<file path="config.mk">
export PLATFORM = ihp-sg13g2
export DESIGN_NAME = retire_trace_ctrl_flat
export DESIGN_NICKNAME = d
export VERILOG_FILES = /design/src/rtl/retire_trace_ctrl_if.sv /design/src/rtl/retire_trace_ctrl.sv /design/src/flat_wrapper.sv
export SDC_FILE = /design/constraint.sdc
export NUM_CORES = 1
export LEC_CHECK = 0
export BUFFER_PORTS_ARGS = -buffer_cell sg13g2_buf_1
export CAP_MARGIN = 20
export CORE_ASPECT_RATIO = 2
export CORE_MARGIN = 18
export CORE_UTILIZATION = 60
export CTS_CLUSTER_DIAMETER = 200
export DETAILED_ROUTE_END_ITERATION = 12
export GPL_TIMING_DRIVEN = 0
export PLACE_DENSITY_LB_ADDON = 0.08
export SETUP_SLACK_MARGIN = 0.5
export SYNTH_ARGS = -nofsm -noshare
export SYNTH_HDL_FRONTEND = slang
export SYNTH_SLANG_ARGS = --single-unit
export TNS_END_PERCENT = 5
</file>
<file path="constraint.sdc">
create_clock -name clk -period 3.1 [get_ports clk]
set_input_delay 0.31 -clock clk [delete_from_list [all_inputs] [get_ports clk]]
set_output_delay 0.31 -clock clk [all_outputs]
set_load 0.02 [all_outputs]
</file>
<file path="src/rtl/retire_trace_ctrl_if.sv">
// Trace-record sink port: show-ahead record with valid/ready handshake.
// master drives the record, slave (trace sink) drives ready.
interface retire_trace_ctrl_if;
    logic        trc_vld;
    logic        trc_rdy;
    logic [31:0] trc_pc;
    logic        trc_wb_en;
    logic [4:0]  trc_wb_idx;
    logic [31:0] trc_wb_data;
    logic [31:0] trc_mcause;

    modport master (
        output trc_vld, trc_pc, trc_wb_en, trc_wb_idx, trc_wb_data, trc_mcause,
        input  trc_rdy
    );

    modport slave (
        input  trc_vld, trc_pc, trc_wb_en, trc_wb_idx, trc_wb_data, trc_mcause,
        output trc_rdy
    );
endinterface

</file>
<file path="src/rtl/retire_trace_ctrl.sv">
// Retire-trace scheduler: pairs each retired instruction with its GPR writeback,
// queues the records in a FIFO and drains them to a trace sink, counting drops.
module retire_trace_ctrl #(
    parameter int unsigned DEPTH  = 8,
    parameter int unsigned WB_LAG = 0,
    parameter int unsigned CNT_W  = 16
) (
    input  logic                     clk,
    input  logic                     rst,
    input  logic                     trace_en,
    input  logic                     retire,
    input  logic [31:0]              retire_pc,
    input  logic                     wb_gpr_en,
    input  logic [4:0]               wb_gpr_index,
    input  logic [31:0]              wb_gpr_data,
    input  logic [31:0]              mcause,
    retire_trace_ctrl_if.master      trc,
    output logic [$clog2(DEPTH):0]   fifo_cnt,
    output logic                     ovf,
    output logic [CNT_W-1:0]         ovf_cnt
);
    localparam int unsigned AW = $clog2(DEPTH);

    typedef enum logic {IDLE, HOLD} state_e;

    state_e            state_q, state_d;
    logic [31:0]       hold_pc_q, hold_pc_d;
    logic [31:0]       hold_mc_q, hold_mc_d;
    logic              cap, push, pop, wr_en, drop, full, empty;
    logic [101:0]      rec, head;
    logic [101:0]      mem_q [DEPTH];
    logic [AW:0]       wr_ptr_q, wr_ptr_d, rd_ptr_q, rd_ptr_d;
    logic              ovf_q, ovf_d;
    logic [CNT_W-1:0]  ovf_cnt_q, ovf_cnt_d;

    // Capture FSM; with WB_LAG=0 the record is pushed directly and the FSM idles.
    always_comb begin
        cap       = retire & trace_en;
        state_d   = state_q;
        hold_pc_d = hold_pc_q;
        hold_mc_d = hold_mc_q;
        push      = 1'b0;
        rec       = {retire_pc, wb_gpr_en, wb_gpr_index, wb_gpr_data, mcause};
        if (WB_LAG == 0) begin
            push = cap;
        end else begin
            case (state_q)
                IDLE: begin
                    if (cap) begin
                        hold_pc_d = retire_pc;
                        hold_mc_d = mcause;
                        state_d   = HOLD;
                    end
                end
                HOLD: begin
                    push = 1'b1;
                    rec  = {hold_pc_q, wb_gpr_en, wb_gpr_index, wb_gpr_data, hold_mc_q};
                    if (cap) begin
                        hold_pc_d = retire_pc;
                        hold_mc_d = mcause;
                    end else begin
                        state_d = IDLE;
                    end
                end
                default: state_d = IDLE;
            endcase
        end
    end

    always_ff @(posedge clk) begin
        if (rst) begin
            state_q   <= IDLE;
            hold_pc_q <= '0;
            hold_mc_q <= '0;
        end else begin
            state_q   <= state_d;
            hold_pc_q <= hold_pc_d;
            hold_mc_q <= hold_mc_d;
        end
    end

    assign empty = (wr_ptr_q == rd_ptr_q);
    assign full  = (wr_ptr_q[AW] != rd_ptr_q[AW]) && (wr_ptr_q[AW-1:0] == rd_ptr_q[AW-1:0]);
    assign pop   = !empty && trc.trc_rdy;
    // A pop frees the head slot in the same edge, so a full FIFO still accepts.
    assign wr_en = push && (!full || pop);
    assign drop  = push && full && !pop;

    always_comb begin
        wr_ptr_d  = wr_ptr_q;
        rd_ptr_d  = rd_ptr_q;
        ovf_d     = ovf_q;
        ovf_cnt_d = ovf_cnt_q;
        if (wr_en) wr_ptr_d = wr_ptr_q + (AW+1)'(1);
        if (pop)   rd_ptr_d = rd_ptr_q + (AW+1)'(1);
        if (drop) begin
            ovf_d = 1'b1;
            if (ovf_cnt_q != '1) ovf_cnt_d = ovf_cnt_q + CNT_W'(1);
        end
    end

    always_ff @(posedge clk) begin
        if (rst) begin
            wr_ptr_q  <= '0;
            rd_ptr_q  <= '0;
            ovf_q     <= 1'b0;
            ovf_cnt_q <= '0;
        end else begin
            wr_ptr_q  <= wr_ptr_d;
            rd_ptr_q  <= rd_ptr_d;
            ovf_q     <= ovf_d;
            ovf_cnt_q <= ovf_cnt_d;
        end
    end

    always_ff @(posedge clk) begin
        if (wr_en) mem_q[wr_ptr_q[AW-1:0]] <= rec;
    end

    assign head            = empty ? '0 : mem_q[rd_ptr_q[AW-1:0]];
    assign trc.trc_vld     = !empty;
    assign trc.trc_pc      = head[101:70];
    assign trc.trc_wb_en   = head[69];
    assign trc.trc_wb_idx  = head[68:64];
    assign trc.trc_wb_data = head[63:32];
    assign trc.trc_mcause  = head[31:0];

    assign fifo_cnt = wr_ptr_q - rd_ptr_q;
    assign ovf      = ovf_q;
    assign ovf_cnt  = ovf_cnt_q;
endmodule

</file>
<file path="src/flat_wrapper.sv">
// flat-port wrapper written by rule: the top's interface ports become plain ports
module retire_trace_ctrl_flat 
#(
    parameter int unsigned DEPTH  = 8,
    parameter int unsigned WB_LAG = 0,
    parameter int unsigned CNT_W  = 16
)
  (clk, rst, trace_en, retire, retire_pc, wb_gpr_en, wb_gpr_index, wb_gpr_data, mcause, fifo_cnt, ovf, ovf_cnt, trc_trc_vld, trc_trc_pc, trc_trc_wb_en, trc_trc_wb_idx, trc_trc_wb_data, trc_trc_mcause, trc_trc_rdy);
  retire_trace_ctrl_if trc_i ();
  input  logic clk;
  input  logic rst;
  input  logic trace_en;
  input  logic retire;
  input  logic [31:0] retire_pc;
  input  logic wb_gpr_en;
  input  logic [4:0] wb_gpr_index;
  input  logic [31:0] wb_gpr_data;
  input  logic [31:0] mcause;
  output logic [$clog2(DEPTH):0] fifo_cnt;
  output logic ovf;
  output logic [CNT_W-1:0] ovf_cnt;
  output wire logic [$bits(trc_i.trc_vld)-1:0] trc_trc_vld;
  output wire logic [$bits(trc_i.trc_pc)-1:0] trc_trc_pc;
  output wire logic [$bits(trc_i.trc_wb_en)-1:0] trc_trc_wb_en;
  output wire logic [$bits(trc_i.trc_wb_idx)-1:0] trc_trc_wb_idx;
  output wire logic [$bits(trc_i.trc_wb_data)-1:0] trc_trc_wb_data;
  output wire logic [$bits(trc_i.trc_mcause)-1:0] trc_trc_mcause;
  input wire logic [$bits(trc_i.trc_rdy)-1:0] trc_trc_rdy;
  assign trc_trc_vld = trc_i.trc_vld;
  assign trc_trc_pc = trc_i.trc_pc;
  assign trc_trc_wb_en = trc_i.trc_wb_en;
  assign trc_trc_wb_idx = trc_i.trc_wb_idx;
  assign trc_trc_wb_data = trc_i.trc_wb_data;
  assign trc_trc_mcause = trc_i.trc_mcause;
  assign trc_i.trc_rdy = trc_trc_rdy;
  retire_trace_ctrl #(.DEPTH(DEPTH), .WB_LAG(WB_LAG), .CNT_W(CNT_W)) u_core (.clk(clk), .rst(rst), .trace_en(trace_en), .retire(retire), .retire_pc(retire_pc), .wb_gpr_en(wb_gpr_en), .wb_gpr_index(wb_gpr_index), .wb_gpr_data(wb_gpr_data), .mcause(mcause), .trc(trc_i), .fifo_cnt(fifo_cnt), .ovf(ovf), .ovf_cnt(ovf_cnt));
endmodule
</file>
<file path="ihp-sg13g2_excerpts/config.mk">
# Some lines of ihp-sg13g2/config.mk
# The design's config.mk overrides what is set with ?=.
export DONT_USE_CELLS += \
sg13g2_lgcp_1 \
sg13g2_sighold \
sg13g2_slgcp_1 \
sg13g2_dfrbp_2
export CORE_MARGIN ?= 17.5
export PLACE_DENSITY ?= 0.65
export MIN_ROUTING_LAYER    ?= Metal2
export MAX_ROUTING_LAYER    ?= Metal5
</file>
<file path="ihp-sg13g2_excerpts/tech.lef">
# Some lines of ihp-sg13g2/lef/sg13g2_tech.lef
LAYER Metal2
  TYPE ROUTING ;
  DIRECTION VERTICAL ;
  PITCH 0.48 ;
  WIDTH 0.20 ;
END Metal2
LAYER Metal3
  TYPE ROUTING ;
  DIRECTION HORIZONTAL ;
  PITCH 0.42 ;
  WIDTH 0.20 ;
END Metal3
LAYER Metal4
  TYPE ROUTING ;
  DIRECTION VERTICAL ;
  PITCH 0.48 ;
  WIDTH 0.20 ;
END Metal4
LAYER Metal5
  TYPE ROUTING ;
  DIRECTION HORIZONTAL ;
  PITCH 0.42 ;
  WIDTH 0.20 ;
END Metal5
# Some lines of ihp-sg13g2/lef/sg13g2_stdcell.lef
SITE CoreSite
  CLASS CORE ;
  SIZE 0.48 BY 3.78 ;
END CoreSite
</file>
<file path="ihp-sg13g2_excerpts/setRC.tcl">
# Some lines of ihp-sg13g2/setRC.tcl
# kohm/um and pF/um, for estimates until the routed wires are extracted.
set_layer_rc -layer Metal2 -resistance 2.53519E-03 -capacitance 1.69121E-04
set_layer_rc -layer Metal3 -resistance 1.54329E-03 -capacitance 1.82832E-04
set_layer_rc -layer Metal4 -resistance 6.31424E-04 -capacitance 1.66454E-04
set_layer_rc -layer Metal5 -resistance 6.84051E-04 -capacitance 8.57431E-05
set_wire_rc -signal -resistance 2.07259E-03 -capacitance 1.73072E-04
set_wire_rc -clock -resistance 2.48603E-03 -capacitance 1.44812E-04
</file>
<file path="ihp-sg13g2_excerpts/cells.lib">
/* Excerpt of the cell library that the flow read, with its values unchanged. It holds, for a
   selection of cell families, the type with the most total area after synthesis (run 1). Some cells
   of the worst setup path after synthesis (run 1) are included. Delay tables are given for some
   arcs of that path, cut to the rows and columns near its slews and loads. Where several tables fit
   an arc's edges, the slowest sets its delay; tables that set no delay on this path are left out.
   Further tables are examples, with their first few index points only. Other cells, attributes and
   tables are omitted. */
/* ihp-sg13g2/lib/sg13g2_stdcell_typ_1p20V_25C.lib */
library (sg13g2_stdcell_typ_1p20V_25C) {
  delay_model : table_lookup;
  capacitive_load_unit (1,pf);
  leakage_power_unit : "1pW";
  time_unit : "1ns";
  voltage_unit : "1V";
  nom_temperature : 25;
  nom_voltage : 1.2;
  operating_conditions (sg13g2_stdcell_typ_1p20V_25C) {
    process : 1;
    temperature : 25;
    voltage : 1.2;
  }
  power_lut_template (POWER_7x7ds1) {
    variable_1 : input_transition_time;
    variable_2 : total_output_net_capacitance;
  }
  lu_table_template (TIMING_DELAY_7x7ds1) {
    variable_1 : input_net_transition;
    variable_2 : total_output_net_capacitance;
  }
  power_lut_template (passive_POWER_7x1ds1) {
    variable_1 : input_transition_time;
  }
  cell (sg13g2_a21oi_1) {
    area : 9.072;
    cell_leakage_power : 114.477;
    pin (Y) {
      direction : "output";
      function : "!((A1*A2)+B1)";
      max_capacitance : 0.3;
      timing () {
        related_pin : "A1";
        timing_sense : negative_unate;
        timing_type : combinational;
        cell_fall (TIMING_DELAY_7x7ds1) {
          index_1 ("0.0186, 0.0966");
          index_2 ("0.001, 0.0234");
          values ( \
            "0.0394872, 0.134277", \
            "0.0686326, 0.176287" \
          );
        }
      }
    }
    pin (A1) {
      direction : "input";
      capacitance : 0.00301392;
    }
    pin (A2) {
      direction : "input";
      capacitance : 0.00304949;
    }
    pin (B1) {
      direction : "input";
      capacitance : 0.00287829;
    }
  }
  cell (sg13g2_buf_1) {
    area : 7.2576;
    cell_leakage_power : 110.317;
    pin (X) {
      direction : "output";
      function : "A";
      max_capacitance : 0.3;
      timing () {
        related_pin : "A";
        timing_sense : positive_unate;
        timing_type : combinational;
        cell_rise (TIMING_DELAY_7x7ds1) {
          index_1 ("0.0186, 0.0966, 0.174");
          index_2 ("0.001, 0.0234, 0.039, 0.0648, 0.108");
          values ( \
            "0.0497009, 0.115315, 0.158891, 0.230819, 0.350969", \
            "0.0829743, 0.149228, 0.192875, 0.26469, 0.385024", \
            "0.103788, 0.170779, 0.214343, 0.286279, 0.406452" \
          );
        }
      }
    }
    pin (A) {
      direction : "input";
      capacitance : 0.00226339;
    }
  }
  cell (sg13g2_dfrbpq_1) {
    area : 48.9888;
    cell_leakage_power : 510.516;
    pin (Q) {
      direction : "output";
      function : "IQ";
      max_capacitance : 0.3;
      timing () {
        related_pin : "CLK";
        timing_sense : non_unate;
        timing_type : rising_edge;
        cell_rise (TIMING_DELAY_7x7ds1) {
          index_1 ("0.0186, 0.0966, 0.174");
          index_2 ("0.001, 0.0234, 0.039");
          values ( \
            "0.156312, 0.221556, 0.264872", \
            "0.193883, 0.259702, 0.303134", \
            "0.219552, 0.28525, 0.328671" \
          );
        }
      }
    }
    pin (CLK) {
      direction : "input";
      capacitance : 0.00276968;
      internal_power () {
        rise_power (passive_POWER_7x1ds1) {
          index_1 ("0.0186, 0.0966, 0.174");
          values ( \
            "0.0110468, 0.0106605, 0.0106869" \
          );
        }
      }
    }
    pin (D) {
      direction : "input";
      capacitance : 0.00141962;
    }
    pin (RESET_B) {
      direction : "input";
      capacitance : 0.00508666;
    }
    ff (IQ,IQN) {
      clear : "RESET_B'";
      clocked_on : "CLK";
      next_state : "D";
    }
  }
  cell (sg13g2_mux2_1) {
    area : 18.144;
    cell_leakage_power : 246.339;
    pin (X) {
      direction : "output";
      function : "(!S*A0)+(S*A1)";
      max_capacitance : 0.3;
      internal_power () {
        related_pin : "S";
        rise_power (POWER_7x7ds1) {
          index_1 ("0.0186, 0.0966, 0.174");
          index_2 ("0.001, 0.0234, 0.039");
          values ( \
            "0.00907677, 0.00945737, 0.00948487", \
            "0.00898543, 0.00934673, 0.00940513", \
            "0.00895423, 0.00924473, 0.00930633" \
          );
        }
      }
    }
    pin (A0) {
      direction : "input";
      capacitance : 0.00278055;
    }
    pin (A1) {
      direction : "input";
      capacitance : 0.00288461;
    }
    pin (S) {
      direction : "input";
      capacitance : 0.00505031;
    }
  }
  cell (sg13g2_mux4_1) {
    area : 38.1024;
    pin (X) {
      direction : "output";
      function : "(A0*(!S0*!S1))+(A1*(S0*!S1))+(A2*(!S0*S1))+(A3*(S0*S1))";
      max_capacitance : 0.3;
      timing () {
        related_pin : "S0";
        timing_sense : negative_unate;
        timing_type : combinational;
        when : "(A2 * !A3 * S1)";
        cell_fall (TIMING_DELAY_7x7ds1) {
          index_1 ("0.174, 0.3294, 0.6408");
          index_2 ("0.001, 0.0234");
          values ( \
            "0.259685, 0.3404", \
            "0.296848, 0.377372", \
            "0.352369, 0.433161" \
          );
        }
      }
    }
    pin (A0) {
      direction : "input";
      capacitance : 0.0027824;
    }
    pin (A1) {
      direction : "input";
      capacitance : 0.00275974;
    }
    pin (A2) {
      direction : "input";
      capacitance : 0.00278105;
    }
    pin (A3) {
      direction : "input";
      capacitance : 0.00284281;
    }
    pin (S0) {
      direction : "input";
      capacitance : 0.00824878;
    }
    pin (S1) {
      direction : "input";
      capacitance : 0.00501805;
    }
  }
  cell (sg13g2_nand2_1) {
    area : 7.2576;
    pin (Y) {
      direction : "output";
      function : "!(A*B)";
      max_capacitance : 0.3;
      timing () {
        related_pin : "B";
        timing_sense : negative_unate;
        timing_type : combinational;
        cell_rise (TIMING_DELAY_7x7ds1) {
          index_1 ("0.0186, 0.0966");
          index_2 ("0.001, 0.0234");
          values ( \
            "0.0264791, 0.090237", \
            "0.0522366, 0.133473" \
          );
        }
      }
    }
    pin (A) {
      direction : "input";
      capacitance : 0.00288593;
    }
    pin (B) {
      direction : "input";
      capacitance : 0.00297812;
    }
  }
  cell (sg13g2_nand2b_1) {
    area : 9.072;
    cell_leakage_power : 128.618;
    pin (Y) {
      direction : "output";
      function : "!(!A_N*B)";
      max_capacitance : 0.3;
    }
    pin (A_N) {
      direction : "input";
      capacitance : 0.00224218;
    }
    pin (B) {
      direction : "input";
      capacitance : 0.00302537;
    }
  }
}
</file>
## Word-level counts from Yosys, hierarchy flattened

Memory sizes are Yosys's and may differ from the RTL's. A register that Yosys moved wholly into a read port is not among the register bits.
Cells that the tools add are included.

| storage, ports and cells | value |
|---|---|
| flip-flop bits (word level) | 25 |
| memory bits (writable) | 816 |
| input port bits | 107 |
| output and inout bits | 124 |
| word-level logic and storage cells | 29 |
| memories kept | 1 |

| cells by class | value |
|---|---|
| add/subtract/negate cells | 4 |
| eq/ne operators | 4 |
| multiplexer cells | 5 |
| bitwise operators | 1 |
| reduce and logical (&&, ||, !) cells | 10 |

Memories:

| memory | words | bits a word | read ports | clocked after Yosys merged registers in | write ports | RTL line | source |
|---|---|---|---|---|---|---|---|
| u_core.mem_q | 8 | 102 | 1 | 1 | 1 | retire_trace_ctrl.sv:31 | `logic [101:0] mem_q [DEPTH];` |

Operators with widths:

| operator | count |
|---|---|
| $mux 102 | 1 |
| $add 16x1->16 const B | 1 |
| $ne 16x16->1 const B | 1 |
| $add 4x1->4 const B | 2 |
| $mux 3 | 2 |
| $logic_and 1x1->1 | 5 |
| $eq 4x4->1 | 1 |
| $sub 4x4->4 | 1 |
| $eq 3x3->1 | 1 |
| $logic_not 1->1 | 3 |
| $mux 1 | 2 |
| $reduce_and 2->1 | 1 |
| $and 1x1->1 | 1 |
| $logic_or 1x1->1 | 1 |
| $ne 1x1->1 | 1 |

## Longest topological paths before layout

Gate-level depths: netlist (run 1).

| logic depth | value |
|---|---|
| depth after elaboration | 7 |
| gate-level depth with buffers | 10 |

## Least setup slack after synthesis (run 1)

Ideal clock, no wire load.

| path | value |
|---|---|
| kind | register -> output |
| start point | register (tool-made name) |
| end point | output port trc_trc_wb_data[10] |
| arrival time | 1.173 ns |
| required time | 2.790 ns |
| setup slack | 1.617 ns |
| cell stages (with the launch flop) | 7 |
| path buffers | 3 |
| cell sequence | dfrbpq_1 buf_1 buf_1 buf_1 mux4_1 nand2_1 a21oi_1 |

RTL lines:

| what | RTL line | source |
|---|---|---|
| end, declared | flat_wrapper.sv:26 | `output wire logic [$bits(trc_i.trc_wb_data)-1:0] trc_trc_wb_data;` |

## Worst setup path in the final report (run 1)

| path | value |
|---|---|
| start point | register u_core.wr_ptr_q[1] |
| end point | memory u_core.mem_q[4][50] |

| between the ends | value |
|---|---|
| cells in the longest elaborated chain, start to end | 7 |

RTL lines:

| what | RTL line | source |
|---|---|---|
| start, declared | retire_trace_ctrl.sv:32 | `logic [AW:0] wr_ptr_q, wr_ptr_d, rd_ptr_q, rd_ptr_d;` |
| start signal, assigned | retire_trace_ctrl.sv:109 | `wr_ptr_q <= wr_ptr_d;` |
| $eq 4x4->1 / $eq 3x3->1 (equally long branches) | retire_trace_ctrl.sv:82, retire_trace_ctrl.sv:83 |  |
| $logic_not 1->1 / $logic_and 1x1->1 (equally long branches) | retire_trace_ctrl.sv:84, retire_trace_ctrl.sv:83 |  |
| $logic_and 1x1->1 / $logic_not 1->1 (equally long branches) | retire_trace_ctrl.sv:84, retire_trace_ctrl.sv:86 |  |
| $logic_or 1x1->1 | retire_trace_ctrl.sv:86 | `assign wr_en = push && (!full \|\| pop);` |
| $logic_and 1x1->1 | retire_trace_ctrl.sv:86 |  |
| $mux 1 | retire_trace_ctrl.sv:117 | `if (wr_en) mem_q[wr_ptr_q[AW-1:0]] <= rec;` |
| $mux 1 (not written as such) | retire_trace_ctrl.sv:117 |  |
| end, declared | retire_trace_ctrl.sv:31 |  |

Parallel ways exist; a longest one is shown, timed or not.

## The excerpt's cells in the synthesized netlist (run 1)

Cells by type:

| cell | count | total area (µm²) |
|---|---|---|
| dfrbpq_1 | 844 | 41346.5 |
| mux2_1 | 817 | 14823.6 |
| mux4_1 | 204 | 7772.9 |
| buf_1 | 176 | 1277.3 |
| a21oi_1 | 118 | 1070.5 |
| nand2b_1 | 104 | 943.5 |
| nand2_1 | 112 | 812.9 |
| other types (22) | 244 | 3392.9 |
| all cells | 2619 | 71440.2 |

## Slew, load and delay along the worst setup path after synthesis (run 1)

Ideal clock, no wire load.

| launch | value |
|---|---|
| kind | register -> output |
| launch clock arrival | 0.0000 ns |

Arc by arc:

| cell | arc | edges | slew at the input (ns) | fanout | output load (pF) | arc delay (ns) | arrival at the output (ns) |
|---|---|---|---|---|---|---|---|
| dfrbpq_1 | CLK to Q | rise to rise | 0.0000 | 1 | 0.0023 | 0.1511 | 0.1511 |
| buf_1 | A to X | rise to rise | 0.0221 | 2 | 0.0050 | 0.0628 | 0.2139 |
| buf_1 | A to X | rise to rise | 0.0306 | 8 | 0.0209 | 0.1133 | 0.3272 |
| buf_1 | A to X | rise to rise | 0.0940 | 10 | 0.0983 | 0.3569 | 0.6841 |
| mux4_1 | S0 to X | rise to fall | 0.4060 | 1 | 0.0029 | 0.3172 | 1.0013 |
| nand2_1 | B to Y | fall to rise | 0.0462 | 1 | 0.0030 | 0.0418 | 1.0431 |
| a21oi_1 | A1 to Y | rise to fall | 0.0386 | 1 | 0.0200 | 0.1301 | 1.1732 |

| end of the path | value |
|---|---|
| arrival time | 1.1732 ns |
| required time | 2.7900 ns |
| setup slack | 1.6168 ns |

==> summary.md, run 1 <==
| Metric | Value |
|---|---|
| Lkg Pwr | 2.64 uW |
| Die width | 280 um |
| Fraction of power consumed by the clock network | 31.9% |
| Combinational Power Share | 10.4% |
| VDD IR-drop max | 4.36 mV |
| Inserted Clock Buffers | 123 |
| Combined global-route utilization of all metal layers | 12.6% |
| TritonCTS clock tree | done |
| Antenna violations before repair | 0 |
| Sequential cell area fraction in the yosys report | 57.9% |
| Violations in the final reports | fanout limit |
| Overall die area | 147000 um2 |
| # H-tree levels | 4 |
| Clock latency reported for the late side of the worst-skew pair | 0.36 ns |
| Endpoint class of the critical path | register |
| Final net count | 3991 |
| TritonCTS sink count | 844 |
| Root buffer selected by CTS | buf_16 |
| Placeable core area | 118000 um2 |
| Metal4 wire length | 3350 um |
| Utilization after layout | 72.8% |
| Worst path required time | 3.32 ns |
| Arrival @ worst endpoint | 2.77 ns |
| Max-Slew Margin vs Limit | 77.1% |
| Worst Hold Class | primary input to register |
| Antenna-violating nets left | 0 |
| Kind of critical path | register to register |
| Starting Density | 60.7% |
| Share of the synthesized area in the top cell type | 57.9% |
| Die Y-Extent | 524 um |
| Clock buffer depth | 3 |
| Fin crit period | 2.55 ns |
| Area growth from synthesis to final layout | 19.9% |
| Maximum clock frequency | 0.392 GHz |
| DPL Wire Length | 111000 um |
| Cell type with the highest aggregate area in the netlist | dfrbpq_1 |
| Commonest non-fill, non-tap cells in the layout | 844 x dfrbpq_1, 844 x tiehi, 817 x mux2_1, 442 x buf_1, 204 x mux4_1 |
| Clock slew seen by the registers of the worst setup and hold paths | 0.03 ns |
| Number of port buffers | 126 |
| Via/cell ratio | 6.20 |
| Count of distinct cell types in the synthesized netlist | 29 |
| Count of inserted antenna diode cells | 0 |
| Unrepaired setup endpoints after global routing | yes |
| Sw Pwr | 5080 uW |
| Final routed wirelength across all metal layers | 143000 um |
| Pwr/cell area | 336 nW/um2 |
| Max-fanout violation count | 1 |
| Metal3 wire length | 54600 um |
| Total congestion overflow after global routing | 0 |
| Worst Clk Skew | 0.0154 ns |
| Final hold viol count | 0 |
| Total Negative Setup Slacks | 0 ns |
| Switching power share of the total | 17.6% |
| Max-slew violation count | 0 |
| Total of flip-flops plus latches after synthesis | 844 |
| Proportion of power drawn by flip-flops and latches | 57.7% |
| Internal power of the cells | 23700 uW |
| Standard-cell rows | 128 |
| Worst Path Max Fanout | 8 |
| Run status | finished with violations |
| Boundary pin count | 231 |
| CP Launch Type | register |
| Post-route Metal2 wirelength | 85000 um |
| Last weighted congestion value of the routability-driven placer | 0.515 |
| Pin count of the biggest net entering global routing | 17 |
| Total standard cell area after synthesis | 71400 um2 |
| Total number of yosys warnings | 1 |
| Max-capacitance violation count | 0 |
| Final worst path period share | 82.2% |
| Area contributors post-synth | dfrbpq_1 58%, mux2_1 21%, mux4_1 11% |
| Post-Synthesis Cells | 2619 |
| Ratio of cells with drive above 1 in the final layout | 7.53% |
| Total iterations of the first detailed-routing run | 5 |
| Hold buffer count at cts | 0 |
| Number of DRC markers in iteration 0 | 1191 |
| Via count | 24100 |
| Detailed-route DRC error count | 0 |
| Vias in the first global route | 25900 |
| Routed wirelength normalized by instance count | 36.8 um |
| Well Taps | 0 |
| Actual transition at the worst max-transition pin | 0.574 ns |
| Final Setup Violations | 0 |
| Average instance area after synthesis | 27.3 um2 |
| Global-route wire length before repair | 211000 um |
## final cells by class
class	instances	area (um2)
buffer	306	3510
inverter	9	49.0
multi-input combinational	1459	26500
sequential	844	41300
tie	844	6130
clock buffer	129	5850
clock inverter	1	10.9
fill	4660	32100
timing repair buffer	297	2230
## cell usage after synthesis (all sizes together)
library cell	number
or3	7
nand3b	1
and2	5
nand4	11
xnor2	12
xor2	6
buf	306
tiehi	1
nor4	2
and3	6
nor2b	6
nand2	112
dfrbpq	844
mux4	204
o21ai	11
and4	5
nand3	8
a21oi	119
inv	9
nand2b	104
nor2	20
nor3	3
mux2	817
## per-stage QoR
step	hold WS (ns)	total power [uW]	cell area, um2	instances	worst slack [ns]
5_1_grt	0.0207	29500	85700	3889	0.358
3_5_place_dp	0.304	19700	79700	3758	0.484
2_1_floorplan	0.299	18700	77600	3462	1.62
6_report	0.0964	28800	85700	3889	0.551
4_1_cts	0.0311	28800	85600	3888	0.453
3_3_place_gp	0.282	19400	78500	3588	0.767
## power by group through the flow
stage,logic [uW],registers [uW],clock network (uW)
global route,3230,16700,9590
CTS,2970,16600,9220
finish,2990,16600,9200
floorplan,2120,16600,0
detailed placement,2930,16700,0
global placement,2780,16600,0
## state kept, by name (all words and copies together) (netlist names), named ones only
register / count
u_core.rd_ptr_q: 4
u_core.ovf: 1
u_core.ovf_cnt: 16
u_core.mem_q: 816
u_core.wr_ptr_q: 4
## final timing paths
kind / startpoint / end / slack (ns) / depth (start not counted)
worst max-delay path: u_core.wr_ptr_q[1]$_SDFFE_PP0P_ / u_core.mem_q[4][50]$_DFFE_PP_ / 0.55 / 13
worst min-delay path: rst / u_core.ovf_cnt[8]$_SDFFE_PP0P_ / 0.1 / 2
worst max register to register: u_core.wr_ptr_q[1]$_SDFFE_PP0P_ / u_core.mem_q[4][50]$_DFFE_PP_ / 0.55 / 13
worst min register to register: u_core.ovf$_SDFFE_PP0P_ / u_core.ovf$_SDFFE_PP0P_ / 0.31 / 2
## logic make-up after synthesis
logic type,count (synthesis),share of synthesized area (%)
other,1,0.0102
muxes,1021,31.6
buffers and inverters,315,4.97
DFF,844,57.9
and+or+nand+nor,290,3.49
AOI/OAI and AO/OA,130,1.66
xor gates and xnor gates,18,0.366
## critical path: stages (launching register included)
cell,delay (ns)
dfrbpq_1,0.17
buf_4,0.09
buf_1,0.15
xnor2_1,0.16
and3_1,0.16
buf_4,0.10
a21oi_2,0.09
nand3_1,0.06
buf_2,0.12
buf_8,0.10
buf_1,0.44
buf_8,0.21
buf_1,0.30
mux2_1,0.24
## per-layer routing
layer / share of wire, % / vias up / track usage (%)
Metal4: 2.3 / 0 / 0.205
Metal3: 38 / 471 / 17.3
Metal5: 0 / - / 0
Metal2: 59 / 11600 / 34.5
Metal1: - / 12000 / -
## repair_timing
item	in CTS	in global routing
endpoints found under the setup margin	94	359
endpoints found under the hold margin	0	0
resized for setup	19	17
setup buffers	0	1
pin swaps	0	1
No activity file was read; power rests on OpenSTA's default activity.
==> run 2: changes to the inputs <==
Settings changed: CORE_UTILIZATION 60 to 54.
Clock period 3.1 ns to 2.3 ns, I/O delays scaled along.
==> run 2 against run 1 <==
  * Non-clock buffer count grew 18
  * Global-route usage shrank 0.85 points
  * Utilization shrank 4.8 points
  * Flip-flop and latch count is the same
  * The run still ends with fanout limit unresolved
  * Fmax grew 35%
  * Largest cell class unchanged
  * First-iteration DRC count shrank 4.0%
  * Register-to-register slack lost 0.15 ns
==> summary.md, run 2 (synthesis results as in run 1) <==
| Metric | Value |
|---|---|
| Total Negative Setup Slacks | 0 ns (unchanged) |
| Multi-input gate area in the final layout | 26900 um2 (+1.2%) |
| Max-Slew Margin vs Limit | 84.9% (+7.8 points) |
| Via/cell ratio | 6.11 (-1.5%) |
| Actual transition at the worst max-transition pin | 0.379 ns (-0.195 ns) |
| Clock latency reported for the late side of the worst-skew pair | 0.36 ns (about the same) |
| Leading cell type in the layout, fill and taps excluded | tiehi |
| Final Setup Violations | 0 (unchanged) |
| Final hold viol count | 0 (unchanged) |
| Pwr/cell area | 447 nW/um2 (+33%) |
| Total design power | 39800 uW (+38%) |
| Fill cell count | 5493 (+18%) |
| # H-tree levels | 4 (unchanged) |
| Lkg Pwr | 3.37 uW (+27%) |
| Kind of critical path | register to register |
| Inserted Clock Buffers | 123 (unchanged) |
| Endpoint class of the critical path | register |
| Chain of cells forming the critical path | buf_8 > buf_16 > xnor2_1 > and3_1 > buf_4 > a21oi_1 > and2_1 > buf_2 > buf_8 > buf_4 > buf_8 > buf_2 > mux2_1 |
| DP Cell Count | 3758 (unchanged) |
| Vias in the first global route | 25900 (-0.17%) |
| Number of DRC markers in iteration 0 | 1143 (-4.0%) |
| Most Frequent Cell on Critical Path | buf_8 |
| Area growth from synthesis to final layout | 24.6% |
| Final std cells w/o fill | 3907 (+0.46%) |
| Utilization after layout | 67.9% (-4.8 points) |
| Die Y-Extent | 550 um (+5.0%) |
| Internal power of the cells | 32800 uW (+38%) |
| Overall die area | 161000 um2 (+10%) |
| Commonest non-fill, non-tap cells in the layout | 844 x tiehi, 842 x dfrbpq_1, 817 x mux2_1, 262 x buf_1, 204 x mux4_1 |
| Kind of cell adding the most delay to the critical path | buffers and inverters |
| Total congestion overflow after global routing | 0 (unchanged) |
| Via count | 23900 (-1.0%) |
| Number of port buffers | 126 (unchanged) |
| Flip-flop count of the largest register, all copies and words added | 816 (unchanged) |
| Total iterations of the first detailed-routing run | 6 (+1) |
| Final WS setup | 0.406 ns (-0.145 ns) |
| Clock buffer depth | 3 (unchanged) |
| Worst path required time | 2.54 ns (-0.78 ns) |
| Buffers & Inverters on Critical Path | 8 (unchanged) |
| Max-capacitance violation count | 0 (unchanged) |
| Maximum clock frequency | 0.528 GHz (+35%) |
| Die width | 293 um (+4.7%) |
| Boundary pin count | 231 (unchanged) |
| Starting Density | 54.5% (-6.2 points) |
| Final net count | 4009 (+0.45%) |
| Detailed-route DRC error count | 0 (unchanged) |
| Global-route wire length before repair | 214000 um (+1.8%) |
| Max-slew violation count | 0 (unchanged) |
| DPL Wire Length | 112000 um (+0.69%) |
| Area taken by flip-flops and latches | 41400 um2 (about the same) |
| Combined global-route utilization of all metal layers | 11.8% (-0.85 points) |
| Sw Pwr | 7080 uW (+39%) |
| Run status | finished with violations |
| VDD IR-drop max | 8.11 mV (+86%) |
| Final worst path period share | 82.3% (+0.12 points) |
| Antenna violations before repair | 0 (unchanged) |
| Final routed wirelength across all metal layers | 147000 um (+2.5%) |
| Critical Path Slowest Stage Cell | mux2_1 |
| Unrepaired setup endpoints after global routing | yes |
| Antenna-violating nets left | 0 (unchanged) |
| Clock slew seen by the registers of the worst setup and hold paths | 0.03 ns (about the same) |
| CP Launch Type | register |
| Well Taps | 0 (unchanged) |
| Max-fanout violation count | 1 (unchanged) |
| Fraction of power consumed by the clock network | 31.3% (-0.6 points) |
| Fin crit period | 1.89 ns (-0.655 ns) |
| Ratio of cells with drive above 1 in the final layout | 14.1% (+6.6 points) |
| Root buffer selected by CTS | buf_16 |
| Critical path's largest stage delay | 0.20 ns (-0.24 ns) |
| Arrival @ worst endpoint | 2.13 ns (-0.64 ns) |
| TritonCTS sink count | 844 (unchanged) |
| Count of inserted antenna diode cells | 0 (unchanged) |
| TritonCTS clock tree | done |
| Pin count of the biggest net entering global routing | 17 (unchanged) |
| Routed wirelength normalized by instance count | 37.5 um (+2.0%) |
| Worst Hold Class | primary input to register |
| Setup slack at placement | -0.390 ns (-0.874 ns) |
| Placeable core area | 131000 um2 (+11%) |
| Switching power share of the total | 17.8% (+0.15 points) |
| Standard-cell rows | 135 (+5.5%) |
| Worst Clk Skew | 0.0125 ns (-0.00290 ns) |
| Violations in the final reports | fanout limit |
| Last weighted congestion value of the routability-driven placer | 0.513 (-0.31%) |
| Worst Path Max Fanout | 8 (unchanged) |
| Combinational Power Share | 12.5% (+2.1 points) |
| Proportion of power drawn by flip-flops and latches | 56.2% (-1.5 points) |
-- run 2: cell count changes in the layout (fill, tap and decap cells not counted), sizes merged --
| cell | before | now |
|---|---|---|
| buf | 732 | 749 |
| dlygate4sd3 | 0 | 1 |
-- run 2: final cells by class --
type,instances,share of cell area (%)
Clock inverter,1,0.0122
Tie cell,844,6.88
Inverter,9,0.0550
Multi-Input combinational cell,1459,30.2
Buffer,306,4.75
Clock buffer,129,6.57
Timing Repair Buffer,315,5.12
Sequential cell,844,46.4
-- run 2: timing repair --
action	4_1_cts	5_1_grt
pin swaps	8	5
resized for setup	463	89
setup endpoints to repair	833	619
setup buffers	11	7
hold endpoints to repair	1	0
hold buffers	1	0
-- run 2: layer usage --
layer	part of all wire (%)	wire length, um	GRT usage (%)	up-vias
Metal1	-	-	-	12100
Metal4	1.8	2650	0.190	4
Metal5	0.0048	7	0	-
Metal3	39	57200	16.5	369
Metal2	59	86800	31.8	11400
-- run 2: path summary, 6_finish.rpt --
check,from,to,slack (ns),depth (start not counted)
min,mcause[21],u_core.mem_q[7][21]$_DFFE_PP_,0.16,2
max reg2reg,u_core.wr_ptr_q[1]$_SDFFE_PP0P_,u_core.mem_q[3][41]$_DFFE_PP_,0.41,13
min reg2reg,u_core.ovf$_SDFFE_PP0P_,u_core.ovf$_SDFFE_PP0P_,0.29,2
max,u_core.wr_ptr_q[1]$_SDFFE_PP0P_,u_core.mem_q[3][41]$_DFFE_PP_,0.41,13
-- run 2: stage by stage --
step / instance area (um2) / hold WS [ns]
after floorplan: 77600 / 0.299
after global placement: 78500 / 0.282
after detailed placement: 79700 / 0.289
after CTS: 88200 / 0.0758
after global routing: 89000 / 0.0627
final: 89000 / 0.163
-- run 2: power groups by stage --
stage	Combinational, uW	Clock [uW]	Sequential (uW)
after CTS	4710	12500	22400
final	4960	12500	22400
after global routing	5310	13000	22500
after detailed placement	3970	0	22600
after floorplan	2860	0	22300
after global placement	3770	0	22400
==> run 3: changes to the inputs <==
Settings changed: CORE_UTILIZATION 54 to 60.
Clock period 2.3 ns to 1.8 ns, I/O delays scaled along.
==> run 3 against run 2 <==
  * The flow finishes with violations (fanout limit, setup timing)
  * Clock power increased by 28%
  * Non-clock buffer count down 1
  * Global-route usage up 1.4 points
  * Clock skew is 0.00097 ns higher
  * Count of clock-buffer cells in the layout did not move
  * Setup slack got worse by 0.50 ns
  * Worst hold slack worse by 0.039 ns
  * Die area down 9.1%
  * Wire length up 4.4%
  * Largest cell class unchanged
  * Highest routed layer unchanged
==> summary.md, run 3 (synthesis results as in run 1) <==
| Metric | Value |
|---|---|
| Combined global-route utilization of all metal layers | 13.2% (+1.4 points) |
| Critical Path Slowest Stage Cell | dfrbpq_2 |
| VDD IR-drop max | 21.0 mV (+160%) |
| Final Setup Violations | 28 (+28) |
| Die Y-Extent | 524 um (-4.8%) |
| Worst path required time | 1.62 ns (-0.92 ns) |
| Final net count | 4008 (-0.025%) |
| Clock buffer depth | 3 (unchanged) |
| Chain of cells forming the critical path | buf_8 > buf_16 > xnor2_1 > and4_1 > buf_8 > buf_16 > buf_16 > buf_8 > buf_16 > buf_16 > a21oi_1 > buf_2 |
| Well Taps | 0 (unchanged) |
| Critical path's largest stage delay | 0.19 ns (about the same) |
| Area growth from synthesis to final layout | 30.2% |
| Last weighted congestion value of the routability-driven placer | 0.521 (+1.5%) |
| Pin count of the biggest net entering global routing | 17 (unchanged) |
| Clock latency reported for the late side of the worst-skew pair | 0.35 ns (about the same) |
| Boundary pin count | 231 (unchanged) |
| Via count | 24900 (+4.3%) |
| Run status | finished with violations |
| Multi-input gate area in the final layout | 26900 um2 (about the same) |
| Final WS setup | -0.0956 ns (-0.502 ns) |
| Number of DRC markers in iteration 0 | 1562 (+37%) |
| Maximum clock frequency | 0.528 GHz |
| Starting Density | 60.7% (+6.2 points) |
| Final worst path period share | 105% |
| Final routed wirelength across all metal layers | 153000 um (+4.4%) |
| Number of port buffers | 126 (unchanged) |
| Fin crit period | 1.90 ns |
| Setup slack at placement | -0.849 ns (-0.459 ns) |
| Vias in the first global route | 26100 (+1.0%) |
| Antenna violations before repair | 0 (unchanged) |
| Final hold viol count | 0 (unchanged) |
| Lkg Pwr | 2.47 uW (-27%) |
| Count of inserted antenna diode cells | 0 (unchanged) |
| Leading cell type in the layout, fill and taps excluded | tiehi |
| Antenna-violating nets left | 0 (unchanged) |
| Routed wirelength normalized by instance count | 39.2 um (+4.5%) |
| Start point of the critical path | u_core.wr_ptr_q[1]$_SDFFE_PP0P_ |
| Max-Slew Margin vs Limit | 88.1% (+3.2 points) |
| Flip-flop count of the largest register, all copies and words added | 816 (unchanged) |
| Overall die area | 147000 um2 (-9.1%) |
| Commonest non-fill, non-tap cells in the layout | 844 x tiehi, 840 x dfrbpq_1, 817 x mux2_1, 269 x buf_16, 204 x mux4_1 |
| Fill cell count | 3861 (-30%) |
| Standard-cell rows | 128 (-5.2%) |
| Root buffer selected by CTS | buf_16 |
| Detailed-route DRC error count | 0 (unchanged) |
| Pwr/cell area | 552 nW/um2 (+23%) |
| Worst R2R Start | u_core.wr_ptr_q[1]$_SDFFE_PP0P_ |
| Actual transition at the worst max-transition pin | 0.299 ns (-0.0795 ns) |
| Placeable core area | 118000 um2 (-10%) |
| Worst Clk Skew | 0.0135 ns (+0.000965 ns) |
| CP Launch Type | register |
| Worst Path Max Fanout | 8 (unchanged) |
| Cell area reported after detailed placement | 79700 um2 (about the same) |
| # H-tree levels | 4 (unchanged) |
| Unrepaired setup endpoints after global routing | yes |
| Die width | 280 um (-4.5%) |
| Worst Hold Class | primary input to register |
| Max-capacitance violation count | 0 (unchanged) |
| Endpoint class of the critical path | output pin |
| Most Frequent Cell on Critical Path | buf_16 |
| Violations in the final reports | fanout limit, setup timing |
| Inserted Clock Buffers | 123 (unchanged) |
| TritonCTS clock tree | done |
| Global-route wire length before repair | 219000 um (+1.9%) |
| Total congestion overflow after global routing | 0 (unchanged) |
| DPL Wire Length | 111000 um (-0.91%) |
| Max-slew violation count | 0 (unchanged) |
| TritonCTS sink count | 844 (unchanged) |
| Arrival @ worst endpoint | 1.72 ns (-0.41 ns) |
| Utilization after layout | 79.0% (+11 points) |
| Kind of critical path | register to output pin |
| Total iterations of the first detailed-routing run | 5 (-1) |
| Post-route cell area | 93000 um2 (+4.5%) |
| Ratio of cells with drive above 1 in the final layout | 16.0% (+1.9 points) |
| Max-fanout violation count | 1 (unchanged) |
| Hold Path Origin | retire_pc[14] |
| Via/cell ratio | 6.37 (+4.3%) |
| Clock slew seen by the registers of the worst setup and hold paths | 0.03 ns (about the same) |
| Area taken by flip-flops and latches | 41400 um2 (about the same) |
## run 3: cell types whose count changed in the layout (fill, tap and decap cells not counted), moves of 2 or more
cell	before	now
buf_2	91	84
dfrbpq_1	842	840
nand2_2	5	3
buf_8	147	145
dfrbpq_2	2	4
buf_4	93	58
nand2_1	107	109
buf_1	262	192
buf_16	156	269
## run 3: power by group
part / switching (uW) / internal [uW]
Combinational: 2950 / 3750
Sequential: 718 / 27900
Clock: 5570 / 10400
Total: 9240 / 42100
## run 3: final cells by class
type | instances | share of cell area (%)
Multi-Input combinational cell | 1459 | 28.9
Inverter | 9 | 0.0546
Buffer | 306 | 5.89
Timing Repair Buffer | 314 | 7.85
Clock inverter | 1 | 0.0117
Tie cell | 844 | 6.58
Sequential cell | 844 | 44.4
Clock buffer | 129 | 6.29
## run 3: worst max-delay path, delay by kind of cell (launching register included)
| kind | cells | cell delay, ns |
|---|---|---|
| AO/OA/AOI/OAI | 1 | 0.12 |
| XOR/XNOR | 1 | 0.13 |
| buffers and inverters | 9 | 0.80 |
| flip-flops | 1 | 0.19 |
| AND/OR/NAND/NOR | 1 | 0.13 |
## run 3: path summary, 6_finish.rpt
path,to,slack (ns),cells past startpoint
worst min register to register,u_core.ovf_cnt[12]$_SDFFE_PP0P_,0.30,2
worst max register to register,u_core.mem_q[0][13]$_DFFE_PP_,-0.01,13
worst min-delay path,u_core.mem_q[4][84]$_DFFE_PP_,0.12,2
worst max-delay path,trc_trc_wb_data[13],-0.1,12
## run 3: per-stage QoR
stage,hold slack (ns),instances,total power (uW),TNS [ns]
2_1_floorplan,0.299,3462,32200,0
3_3_place_gp,0.283,3588,33400,-15.82
3_5_place_dp,0.290,3758,33900,-379.13
4_1_cts,0.0332,3898,50800,-5.72
5_1_grt,0.0393,3906,52500,-19.94
6_report,0.124,3906,51300,-0.799
## run 3: per-layer routing
metal   up-vias  GRT usage, %  routed length [um]  part of all wire [%]
Metal3      641          17.0               55000                    36
Metal1    12100             -                   -                     -
Metal2    12100          37.1               92800                    61
Metal5        -             0                  57                 0.037
Metal4       10         0.531                5280                   3.4
## run 3: timing repair
item,CTS,global route
hold buffers,1,0
setup buffers,9,8
endpoints found under the setup margin,945,945
pin swaps,7,28
resized for setup,657,261
hold endpoints to repair,1,0
cloned,0,0
